==> config.mk <==
export PLATFORM = ihp-sg13g2
export DESIGN_NAME = vga_dac_cpu_port
export DESIGN_NICKNAME = d
export VERILOG_FILES = /design/src/rtl/vga_dac_pkg.sv /design/src/rtl/vga_dac_ptr.sv /design/src/rtl/vga_dac_cpu_port.sv
export SDC_FILE = /design/constraint.sdc
export NUM_CORES = 1
export LEC_CHECK = 0
export BUFFER_PORTS_ARGS = -buffer_cell sg13g2_buf_2
export CAP_MARGIN = 20
export CORE_ASPECT_RATIO = 0.5
export CORE_MARGIN = 20
export CORE_UTILIZATION = 45
export CTS_BUF_LIST = sg13g2_buf_4 sg13g2_buf_8
export DETAILED_ROUTE_END_ITERATION = 12
export PLACE_DENSITY = 0.71
export SETUP_SLACK_MARGIN = 0.3
export SLEW_MARGIN = 5
export SYNTH_ARGS = -nofsm -noshare
export SYNTH_HDL_FRONTEND = slang
export SYNTH_SLANG_ARGS = --single-unit
==> constraint.sdc <==
create_clock -name clk -period 0.9 [get_ports clk]
set_input_delay 0.135 -clock clk [delete_from_list [all_inputs] [get_ports clk]]
set_output_delay 0.135 -clock clk [all_outputs]
set_load 0.005 [all_outputs]
==> src/rtl/vga_dac_pkg.sv <==
// Shared constants for the VGA DAC CPU port: I/O port offsets,
// FSM state encoding and the DAC state codes returned by 0x3C7.
package vga_dac_pkg;

  // Port offsets on the 2-bit addr bus
  localparam logic [1:0] PORT_PEL_MASK = 2'd0; // 0x3C6
  localparam logic [1:0] PORT_RD_INDEX = 2'd1; // 0x3C7
  localparam logic [1:0] PORT_WR_INDEX = 2'd2; // 0x3C8
  localparam logic [1:0] PORT_DATA     = 2'd3; // 0x3C9

  // Access FSM encoding
  localparam logic [1:0] ST_IDLE    = 2'd0;
  localparam logic [1:0] ST_RD_WAIT = 2'd1;
  localparam logic [1:0] ST_ACK     = 2'd2;

  // DAC state codes
  localparam logic [1:0] DAC_WRITE_MODE = 2'b00;
  localparam logic [1:0] DAC_READ_MODE  = 2'b11;

  // RGB component sequence: R -> G -> B -> R
  localparam logic [1:0] CYC_R = 2'd0;
  localparam logic [1:0] CYC_G = 2'd1;
  localparam logic [1:0] CYC_B = 2'd2;

endpackage

==> src/rtl/vga_dac_ptr.sv <==
// Palette index/cycle pointer with RGB auto-increment.
// Ports: clk, rst, load, load_value, inc -> index, cycle.
import vga_dac_pkg::*;

module vga_dac_ptr (
  input  logic       clk,
  input  logic       rst,
  input  logic       load,
  input  logic [7:0] load_value,
  input  logic       inc,
  output logic [7:0] index,
  output logic [1:0] cycle
);

  always_ff @(posedge clk) begin
    if (rst) begin
      index <= 8'h00;
      cycle <= CYC_R;
    end else if (load) begin
      index <= load_value;
      cycle <= CYC_R;
    end else if (inc) begin
      unique case (cycle)
        CYC_R: cycle <= CYC_G;
        CYC_G: cycle <= CYC_B;
        default: begin
          // B wraps back to R and steps the index (8-bit wrap)
          cycle <= CYC_R;
          index <= index + 8'd1;
        end
      endcase
    end
  end

endmodule

==> src/rtl/vga_dac_cpu_port.sv <==
// CPU-side VGA DAC port: decodes 0x3C6..0x3C9, keeps read/write
// pointers, drives palette write strobe and returns palette reads.
// Ports: stb/we/addr/wdata -> rdata/ack (CPU); pel_mask (pixel path);
//        write/write_* and read_data_*/read_data (palette RAM).
import vga_dac_pkg::*;

module vga_dac_cpu_port (
  input  logic       clk,
  input  logic       rst,
  input  logic       stb,
  input  logic       we,
  input  logic [1:0] addr,
  input  logic [7:0] wdata,
  output logic [7:0] rdata,
  output logic       ack,
  output logic [7:0] pel_mask,
  output logic       write,
  output logic [1:0] write_data_cycle,
  output logic [7:0] write_data_register,
  output logic [3:0] write_data,
  output logic [1:0] read_data_cycle,
  output logic [7:0] read_data_register,
  input  logic [3:0] read_data
);

  logic [1:0] state;
  logic [1:0] dac_state;
  logic       rd_pend;
  logic       wr_pend;
  logic       accept;
  logic       rd_load;
  logic       wr_load;
  logic       rd_inc;
  logic       wr_inc;
  logic [7:0] reg_rdata;

  assign accept  = (state == ST_IDLE) && stb;
  assign rd_load = accept && we && (addr == PORT_RD_INDEX);
  assign wr_load = accept && we && (addr == PORT_WR_INDEX);

  // Loads happen on acceptance, increments on the ACK edge,
  // so the two can never collide on one pointer.
  assign rd_inc = (state == ST_ACK) && rd_pend;
  assign wr_inc = (state == ST_ACK) && wr_pend;

  always_comb begin
    reg_rdata = 8'h00;
    unique case (addr)
      PORT_PEL_MASK: reg_rdata = pel_mask;
      PORT_RD_INDEX: reg_rdata = {6'b0, dac_state};
      PORT_WR_INDEX: reg_rdata = write_data_register;
      default:       reg_rdata = 8'h00;
    endcase
  end

  vga_dac_ptr u_rd_ptr (
    .clk        (clk),
    .rst        (rst),
    .load       (rd_load),
    .load_value (wdata),
    .inc        (rd_inc),
    .index      (read_data_register),
    .cycle      (read_data_cycle)
  );

  vga_dac_ptr u_wr_ptr (
    .clk        (clk),
    .rst        (rst),
    .load       (wr_load),
    .load_value (wdata),
    .inc        (wr_inc),
    .index      (write_data_register),
    .cycle      (write_data_cycle)
  );

  always_ff @(posedge clk) begin
    if (rst) begin
      state      <= ST_IDLE;
      ack        <= 1'b0;
      write      <= 1'b0;
      rdata      <= 8'h00;
      write_data <= 4'h0;
      pel_mask   <= 8'hFF;
      dac_state  <= DAC_WRITE_MODE;
      rd_pend    <= 1'b0;
      wr_pend    <= 1'b0;
    end else begin
      unique case (state)
        ST_IDLE: begin
          ack   <= 1'b0;
          write <= 1'b0;
          if (stb) begin
            if (!we && addr == PORT_DATA) begin
              // Palette RAM needs one clock to return data
              state   <= ST_RD_WAIT;
              rd_pend <= 1'b1;
            end else begin
              state <= ST_ACK;
              ack   <= 1'b1;
              if (we) begin
                unique case (addr)
                  PORT_PEL_MASK: pel_mask <= wdata;
                  PORT_RD_INDEX: dac_state <= DAC_READ_MODE;
                  PORT_WR_INDEX: dac_state <= DAC_WRITE_MODE;
                  default: begin
                    write      <= 1'b1;
                    write_data <= wdata[5:2];
                    wr_pend    <= 1'b1;
                  end
                endcase
              end else begin
                rdata <= reg_rdata;
              end
            end
          end
        end
        ST_RD_WAIT: begin
          rdata <= {2'b00, read_data, 2'b00};
          ack   <= 1'b1;
          state <= ST_ACK;
        end
        ST_ACK: begin
          ack     <= 1'b0;
          write   <= 1'b0;
          rd_pend <= 1'b0;
          wr_pend <= 1'b0;
          state   <= ST_IDLE;
        end
        default: begin
          ack     <= 1'b0;
          write   <= 1'b0;
          rd_pend <= 1'b0;
          wr_pend <= 1'b0;
          state   <= ST_IDLE;
        end
      endcase
    end
  end

endmodule

==> out/metrics.csv, run 1 <==
stage,metric,value,unit
critical_path,Worst setup SP type,register,
critical_path,"Arr. time, crit path",1.12,ns
timing,Fmax,0.938,GHz
floorplanning,Die Ht,112,um
status,outcome,"complete, but fails checks",
drt,Metal4 WL post-DR,906,um
drt,drt drc,0,
floorplanning,FP Rows,18,
cts,Clock Latency Late Sink,0.17,ns
grt,antenna violations before repair,0,
timing,Max Transition Viols Final,0,
final_layout,most frequent cells in the layout,"buf_2, buf_1, tiehi",
floorplanning,initial core utilization,0.478,
yosys,"area leader, netlist",dfrbpq_1,
grt,largest net degree at the start of global routing,9,
power_and_ir_drop,Sw Pwr,0.000862,W
run,max-cap viol count,0,
yosys,post-synthesis cell type count,34,
timing,Setup Viol. Count Final,44,
grt,first-pass GRT wire length,18.5,mm
drt,post-route ant nets,0,
final_layout,multi-input logic area,2350,um2
critical_path,Worst R2R End,u_rd_ptr.index[6]$_SDFFE_PP0P_,
timing,max-fanout violation count,0,
final_layout,n_diodes,0,
timing,unrepaired setup endpoints after global routing,yes,
drt,Starting DRT DRC Count,198,
final_layout,Fillers,382,
floorplanning,area of the core,9770,um2
floorplanning,# IOs,60,
cts,cts hold-fix bufs,0,
place,DPL Wire Length,8.80,mm
timing,Final Skew,0.00492,ns
drt,WL/cell,26.3,um
drt,Metal2 WL,6.97,mm
power_and_ir_drop,sequential share of power,0.608,
cts,number of buffers created by CTS,9,
yosys,Compound-Gate Fraction of Synth Area,0.152,
timing,Max-slew headroom,0.900,
yosys,largest family of logic cells by synthesized area,simple AND/OR/NAND/NOR gates,
yosys,Post-Syn Area,4670,um2
yosys,mux cell area share after synthesis,0.00777,
power_and_ir_drop,power per cell area,628,nW/um2
yosys,Simple-Gate Fraction of Synth Area,0.233,
worst_hold_path,worst min-delay path category,in -> reg,
power_and_ir_drop,switching power share of the total,0.181,
cts,Clock transition at path regs,0.03,ns
cts,H-tree levels,3,
cts,TritonCTS clock tree,done,
grt,GR Util All Layers,0.0787,
timing,endpoints failing hold,0,
timing,Slew @ Worst Pin,0.250,ns
critical_path,CP required,0.95,ns
critical_path,cell count along the critical path,6,
power_and_ir_drop,VDD IR-drop max,9.98,mV
critical_path,FF-to-FF Start,state[1]$_SDFFE_PP0P_,
floorplanning,tap cells,0,
critical_path,crit path from,state[1]$_SDFFE_PP0P_,
critical_path,"Max FO, Critical Path",5,
drt,Final Routed Wirelength,13.1,mm
yosys,Synth top area share,0.493,
critical_path,CP max stage delay,0.22,ns
grt,GRT Residual Overflow,0,
floorplanning,die width,184,um
critical_path,FF-to-FF setup slack,-0.17,ns
timing,final worst-path cycle share,1.18,
final_layout,register area,2370,um2
final_layout,Area Growth Syn to Fin,62.8,%
critical_path,worst path bufs/invs,2,
yosys,cell count after synthesis,285,
drt,drt first pass iters,4,
yosys,"Seq/Total Area, Yosys",0.493,
place,GP Congestion,0.489,
yosys,Synth Register Bits,47,
yosys,YS warnings,1,
critical_path,Top delay family on crit path,simple AND/OR/NAND/NOR gates,
cts,maximum buffer depth of the clock tree,2,
final_layout,share of cells above drive strength 1,0.440,
yosys,top_reg_cell synth,dfrbpq_1,
timing,fin worst setup slack,-0.166,ns
power_and_ir_drop,Int Power,0.00391,W
cts,root buf cell,buf_8,
drt,routed length on Metal3,5.23,mm
timing,Setup TNS,-3.07,ns
yosys,Syn Area/Cell,16.4,um2
critical_path,Critical Path End,u_rd_ptr.index[6]$_SDFFE_PP0P_,
final_layout,"commonest non-fill, non-tap cell in the layout",buf_2,
power_and_ir_drop,leakage,212,nW
critical_path,"Cell Chain, Critical Path",buf_8 -> nand3b_1 -> buf_4 -> nor4_1 -> xnor2_1 -> a21oi_1,
cts,CTS Sinks,47,
status,violated checks,negative setup slack,
yosys,XOR/XNOR Fraction of Synth Area,0.0404,
timing,min cycle time layout,1.07,ns
power_and_ir_drop,combinational power share,0.114,
floorplanning,die area,20600,um2
power_and_ir_drop,Clk pwr share,0.278,
critical_path,CP max stage cell,dfrbpq_2,
critical_path,critical path class,reg -> reg,
drt,Via Count,2900,
place,# port buffers,59,
timing,WHS,0.173,ns
yosys,"top cells by area, synth","dfrbpq_1, a21oi_1, o21ai_1, nor3_1, xnor2_1",
grt,vias in the first global route,2747,
critical_path,worst r2r path cells,6,
final_layout,Nets,511,
drt,vias per cell,5.82,
critical_path,CP endpoint kind,register,
==> repair_timing <==
action / in CTS / in global routing
endpoints found under the setup margin: 75 / 85
gates resized for setup: 84 / 64
setup buffers: 24 / 18
pin swaps: 34 / 23
==> power groups by stage <==
stage | Combinational, W | Sequential [W] | Clock, W
2_1_floorplan | 0.000215 | 0.00290 | 0
3_3_place_gp | 0.000347 | 0.00291 | 0
3_5_place_dp | 0.000356 | 0.00291 | 0
4_1_cts | 0.000425 | 0.00289 | 0.00134
5_1_grt | 0.000583 | 0.00291 | 0.00141
6_report | 0.000544 | 0.00290 | 0.00133
==> cells by family after synthesis <==
group | Yosys count
AO/OA/AOI/OAI | 74
XOR/XNOR | 13
buffers and inverters | 35
AND/OR/NAND/NOR | 113
flip-flops | 47
other | 1
multiplexers | 2
==> worst register-to-register path, stage delays in order, from the launching register on <==
cell,delay (ns)
dfrbpq_2,0.22
buf_8,0.09
nand3b_1,0.10
buf_4,0.13
nor4_1,0.19
xnor2_1,0.13
a21oi_1,0.09
==> synth_stat cells, drive strengths merged (3+ instances only) <==
cell,instances
o21ai,28
nand4,5
a22oi,3
dfrbpq,47
buf,19
or4,4
nor2b,14
nand2b,9
nand3,4
nor2,21
inv,16
a21oi,37
nor4,12
a221oi,4
nor3,21
nand2,13
and2,4
xnor2,13
==> layer usage <==
| layer | part of all wire | track usage | up-vias |
|---|---|---|---|
| Metal5 | 0 | 0 | - |
| Metal4 | 0.069 | 0 | 0 |
| Metal3 | 0.40 | 0.117 | 136 |
| Metal2 | 0.53 | 0.211 | 1356 |
| Metal1 | - | - | 1408 |
==> final cells by class <==
cell class                 instances  area share
sequential                        47       0.311
clock inverter                     7     0.00501
multi-input combinational        202       0.309
clock buffer                       9      0.0279
inverter                          16      0.0131
timing repair buffer             170       0.288
tie                               47      0.0449
==> worst min path at each step <==
| stage | cells after the start | to | startpoint |
|---|---|---|---|
| 6_report | 3 | write_data[3]$_SDFFE_PP0P_ | wdata[5] |
| 5_1_grt | 3 | write_data[3]$_SDFFE_PP0P_ | wdata[5] |
| 4_1_cts | 3 | write_data[3]$_SDFFE_PP0P_ | wdata[5] |
| 3_5_place_dp | 2 | rdata[2]$_SDFFE_PP0P_ | rdata[2]$_SDFFE_PP0P_ |
| 3_3_place_gp | 2 | rdata[3]$_SDFFE_PP0P_ | rdata[3]$_SDFFE_PP0P_ |
| 2_1_floorplan | 2 | write_data[0]$_SDFFE_PP0P_ | wdata[2] |
==> sequential cells by signal, indices dropped and copies added (netlist names), 2 cells and up <==
| register | flops |
|---|---|
| u_wr_ptr.index | 8 |
| u_rd_ptr.index | 8 |
| state | 2 |
| write_data | 4 |
| rdata | 8 |
| u_wr_ptr.cycle | 2 |
| pel_mask | 8 |
| u_rd_ptr.cycle | 2 |
==> through the flow <==
stage / std cells / area [um2] / total power (W) / worst slack (ns) / util
2_1_floorplan: 331 / 5210 / 0.00312 / -0.0453 / -
3_3_place_gp: 440 / 6040 / 0.00325 / -0.106 / 0.619
3_5_place_dp: 440 / 6040 / 0.00326 / -0.123 / 0.619
4_1_cts: 480 / 6950 / 0.00466 / -0.0651 / 0.711
5_1_grt: 498 / 7600 / 0.00490 / -0.193 / 0.779
6_report: 498 / 7600 / 0.00478 / -0.166 / 0.779
No activity file was read; power rests on OpenSTA's default activity.
==> run 2, diff against run 1 <==
--- a/config.mk
+++ b/config.mk
@@ -12,8 +12,9 @@
 export CORE_UTILIZATION = 45
 export CTS_BUF_LIST = sg13g2_buf_4 sg13g2_buf_8
 export DETAILED_ROUTE_END_ITERATION = 12
+export HOLD_SLACK_MARGIN = 0.15
 export PLACE_DENSITY = 0.71
-export SETUP_SLACK_MARGIN = 0.3
+export SETUP_SLACK_MARGIN = 0.15
 export SLEW_MARGIN = 5
 export SYNTH_ARGS = -nofsm -noshare
 export SYNTH_HDL_FRONTEND = slang
==> out/metrics.csv, run 2 (synthesis gave the netlist of run 1 again) <==
stage,metric,value,unit,change
status,outcome,"complete, but fails checks",,
status,violated checks,negative setup slack,,
critical_path,CP required,0.96,ns,about the same
cts,CTS Sinks,47,,unchanged
drt,vias per cell,5.46,,-6.2%
grt,first-pass GRT wire length,17.2,mm,-6.9%
critical_path,"Arr. time, crit path",1.16,ns,+0.04 ns
floorplanning,FP Rows,18,,unchanged
place,DPL Wire Length,8.52,mm,-3.2%
drt,Metal4 WL post-DR,288,um,-68%
final_layout,n_diodes,0,,unchanged
critical_path,"Max FO, Critical Path",4,,-1
drt,post-route ant nets,0,,unchanged
critical_path,crit-path most repeated cell,buf_1,,
drt,Starting DRT DRC Count,191,,-3.5%
critical_path,critical path class,reg -> reg,,
power_and_ir_drop,switching power share of the total,0.179,,-0.00156
final_layout,fin util,0.725,,-0.0533
critical_path,CP max stage cell,dfrbpq_2,,
drt,drt drc,0,,unchanged
timing,Max-slew headroom,0.909,,+0.00852
final_layout,final instance area,7080,um2,-6.8%
drt,Metal2 WL,6.48,mm,-7.0%
place,GP Congestion,0.498,,+1.8%
timing,endpoints failing hold,0,,unchanged
drt,Final Routed Wirelength,11.8,mm,-10%
critical_path,worst path bufs/invs,5,,+3
critical_path,Worst setup SP type,register,,
floorplanning,die width,184,um,unchanged
grt,GRT Residual Overflow,0,,unchanged
drt,Via Count,2650,,-8.6%
cts,Clock transition at path regs,0.03,ns,about the same
final_layout,Fillers,441,,+15%
power_and_ir_drop,Clk pwr share,0.283,,+0.005
floorplanning,area of the core,9770,um2,unchanged
power_and_ir_drop,power per cell area,660,nW/um2,+5.1%
grt,antenna violations before repair,0,,unchanged
cts,Clock Latency Late Sink,0.17,ns,about the same
final_layout,"commonest non-fill, non-tap cell in the layout",buf_2,,
worst_hold_path,worst min-delay path category,in -> reg,,
timing,min cycle time layout,1.10,ns,+0.0338 ns
timing,Slew @ Worst Pin,0.229,ns,-0.0214 ns
final_layout,Area Growth Syn to Fin,51.7,%,
grt,GR Util All Layers,0.0741,,-0.00464
power_and_ir_drop,combinational power share,0.100,,-0.014
drt,routed length on Metal3,5.00,mm,-4.4%
cts,number of buffers created by CTS,9,,unchanged
power_and_ir_drop,Int Power,0.00384,W,-1.9%
cts,TritonCTS clock tree,done,,
cts,maximum buffer depth of the clock tree,2,,unchanged
critical_path,CP max stage delay,0.20,ns,-0.02 ns
run,max-cap viol count,0,,unchanged
timing,Final Skew,0.00306,ns,-0.00186 ns
final_layout,share of cells above drive strength 1,0.357,,-0.0831
timing,Max Transition Viols Final,0,,unchanged
timing,Setup Viol. Count Final,45,,+2.3%
drt,drt first pass iters,4,,unchanged
place,Area after DPL,5980,um2,-0.96%
floorplanning,tap cells,0,,unchanged
grt,largest net degree at the start of global routing,9,,unchanged
drt,WL/cell,24.3,um,-7.8%
floorplanning,# IOs,60,,unchanged
cts,H-tree levels,3,,unchanged
power_and_ir_drop,sequential share of power,0.617,,+0.009
final_layout,Nets,498,,-2.5%
critical_path,"Cell Chain, Critical Path",buf_2 -> nand2b_2 -> buf_1 -> buf_1 -> buf_1 -> buf_2 -> nor4_2 -> a21o_1,,
timing,max-fanout violation count,0,,unchanged
timing,unrepaired setup endpoints after global routing,yes,,
timing,final worst-path cycle share,1.22,,+0.0375
power_and_ir_drop,Sw Pwr,0.000837,W,-2.9%
critical_path,Top delay family on crit path,buffers and inverters,,
critical_path,CP endpoint kind,register,,
floorplanning,initial core utilization,0.478,,unchanged
final_layout,most frequent cells in the layout,"buf_2, buf_1, tiehi",,
grt,vias in the first global route,2633,,-4.1%
cts,root buf cell,buf_8,,
floorplanning,Die Ht,112,um,unchanged
power_and_ir_drop,leakage,220,nW,+3.7%
timing,Fmax,0.909,GHz,-3.1%
timing,fin worst setup slack,-0.200,ns,-0.0338 ns
floorplanning,die area,20600,um2,unchanged
power_and_ir_drop,VDD IR-drop max,7.49,mV,-25%
place,# port buffers,59,,unchanged
-- run 2: cell count changes in the layout (fill, tap and decap cells not counted), sizes merged --
cell | before | now
buf | 179 | 165
dlygate4sd3 | 0 | 1
-- run 2: tightest hold or removal path: stages --
cell and delay (ns):
buf_2 0.08, nand2_1 0.04, a21oi_1 0.05
-- run 2: area by class of cell --
type,instances,area [um2],share of cell area
clock buffers,9,212,0.0300
inverters,16,99.8,0.0141
tie cells,47,341,0.0482
clock inverters,7,38.1,0.00538
flip-flops and latches,47,2310,0.326
repair buffers,157,1760,0.249
multi-input cells,202,2320,0.328
-- run 2: what timing repair did --
action                                  4_1_cts  5_1_grt
endpoints found under the setup margin       47       51
gates resized for setup                      53       34
cloned                                        0        0
setup buffers                                15       14
pin swaps                                    16       40
hold buffers                                  1        0
hold endpoints to repair                      1        0
-- run 2: worst paths after layout --
| path | endpoint | depth (start not counted) | startpoint | slack, ns |
|---|---|---|---|---|
| setup reg to reg | rd_pend$_SDFFE_PP0P_ | 8 | state[0]$_SDFFE_PP0P_ | -0.20 |
| hold / removal | write_data[3]$_SDFFE_PP0P_ | 3 | wdata[5] | 0.18 |
| hold reg to reg | rdata[3]$_SDFFE_PP0P_ | 2 | rdata[3]$_SDFFE_PP0P_ | 0.31 |
| setup / recovery | rd_pend$_SDFFE_PP0P_ | 8 | state[0]$_SDFFE_PP0P_ | -0.20 |
-- run 2: power groups by stage --
| stage | clock network (W) | registers [W] | logic [W] |
|---|---|---|---|
| 6_report | 0.00132 | 0.00288 | 0.000466 |
| 5_1_grt | 0.00143 | 0.00289 | 0.000504 |
| 4_1_cts | 0.00135 | 0.00288 | 0.000407 |
| 3_5_place_dp | 0 | 0.00291 | 0.000341 |
| 3_3_place_gp | 0 | 0.00291 | 0.000333 |
| 2_1_floorplan | 0 | 0.00290 | 0.000202 |
-- run 2: metrics by stage --
stage | setup WS [ns] | setup TNS, ns | std cells | power [W] | hold slack, ns
2_1_floorplan | -0.0453 | -0.395 | 331 | 0.00311 | 0.241
6_report | -0.200 | -4.30 | 485 | 0.00467 | 0.180
3_5_place_dp | -0.121 | -3.06 | 439 | 0.00325 | 0.282
5_1_grt | -0.244 | -6.53 | 485 | 0.00482 | 0.170
3_3_place_gp | -0.0960 | -1.98 | 439 | 0.00324 | 0.280
4_1_cts | -0.0927 | -1.87 | 471 | 0.00464 | 0.166
-- run 2: layer usage --
metal | vias to the layer above | track usage | share of wire
Metal1 | 1384 | - | -
Metal2 | 1214 | 0.191 | 0.55
Metal3 | 52 | 0.115 | 0.42
Metal4 | 0 | 0 | 0.024
Metal5 | - | 0 | 0
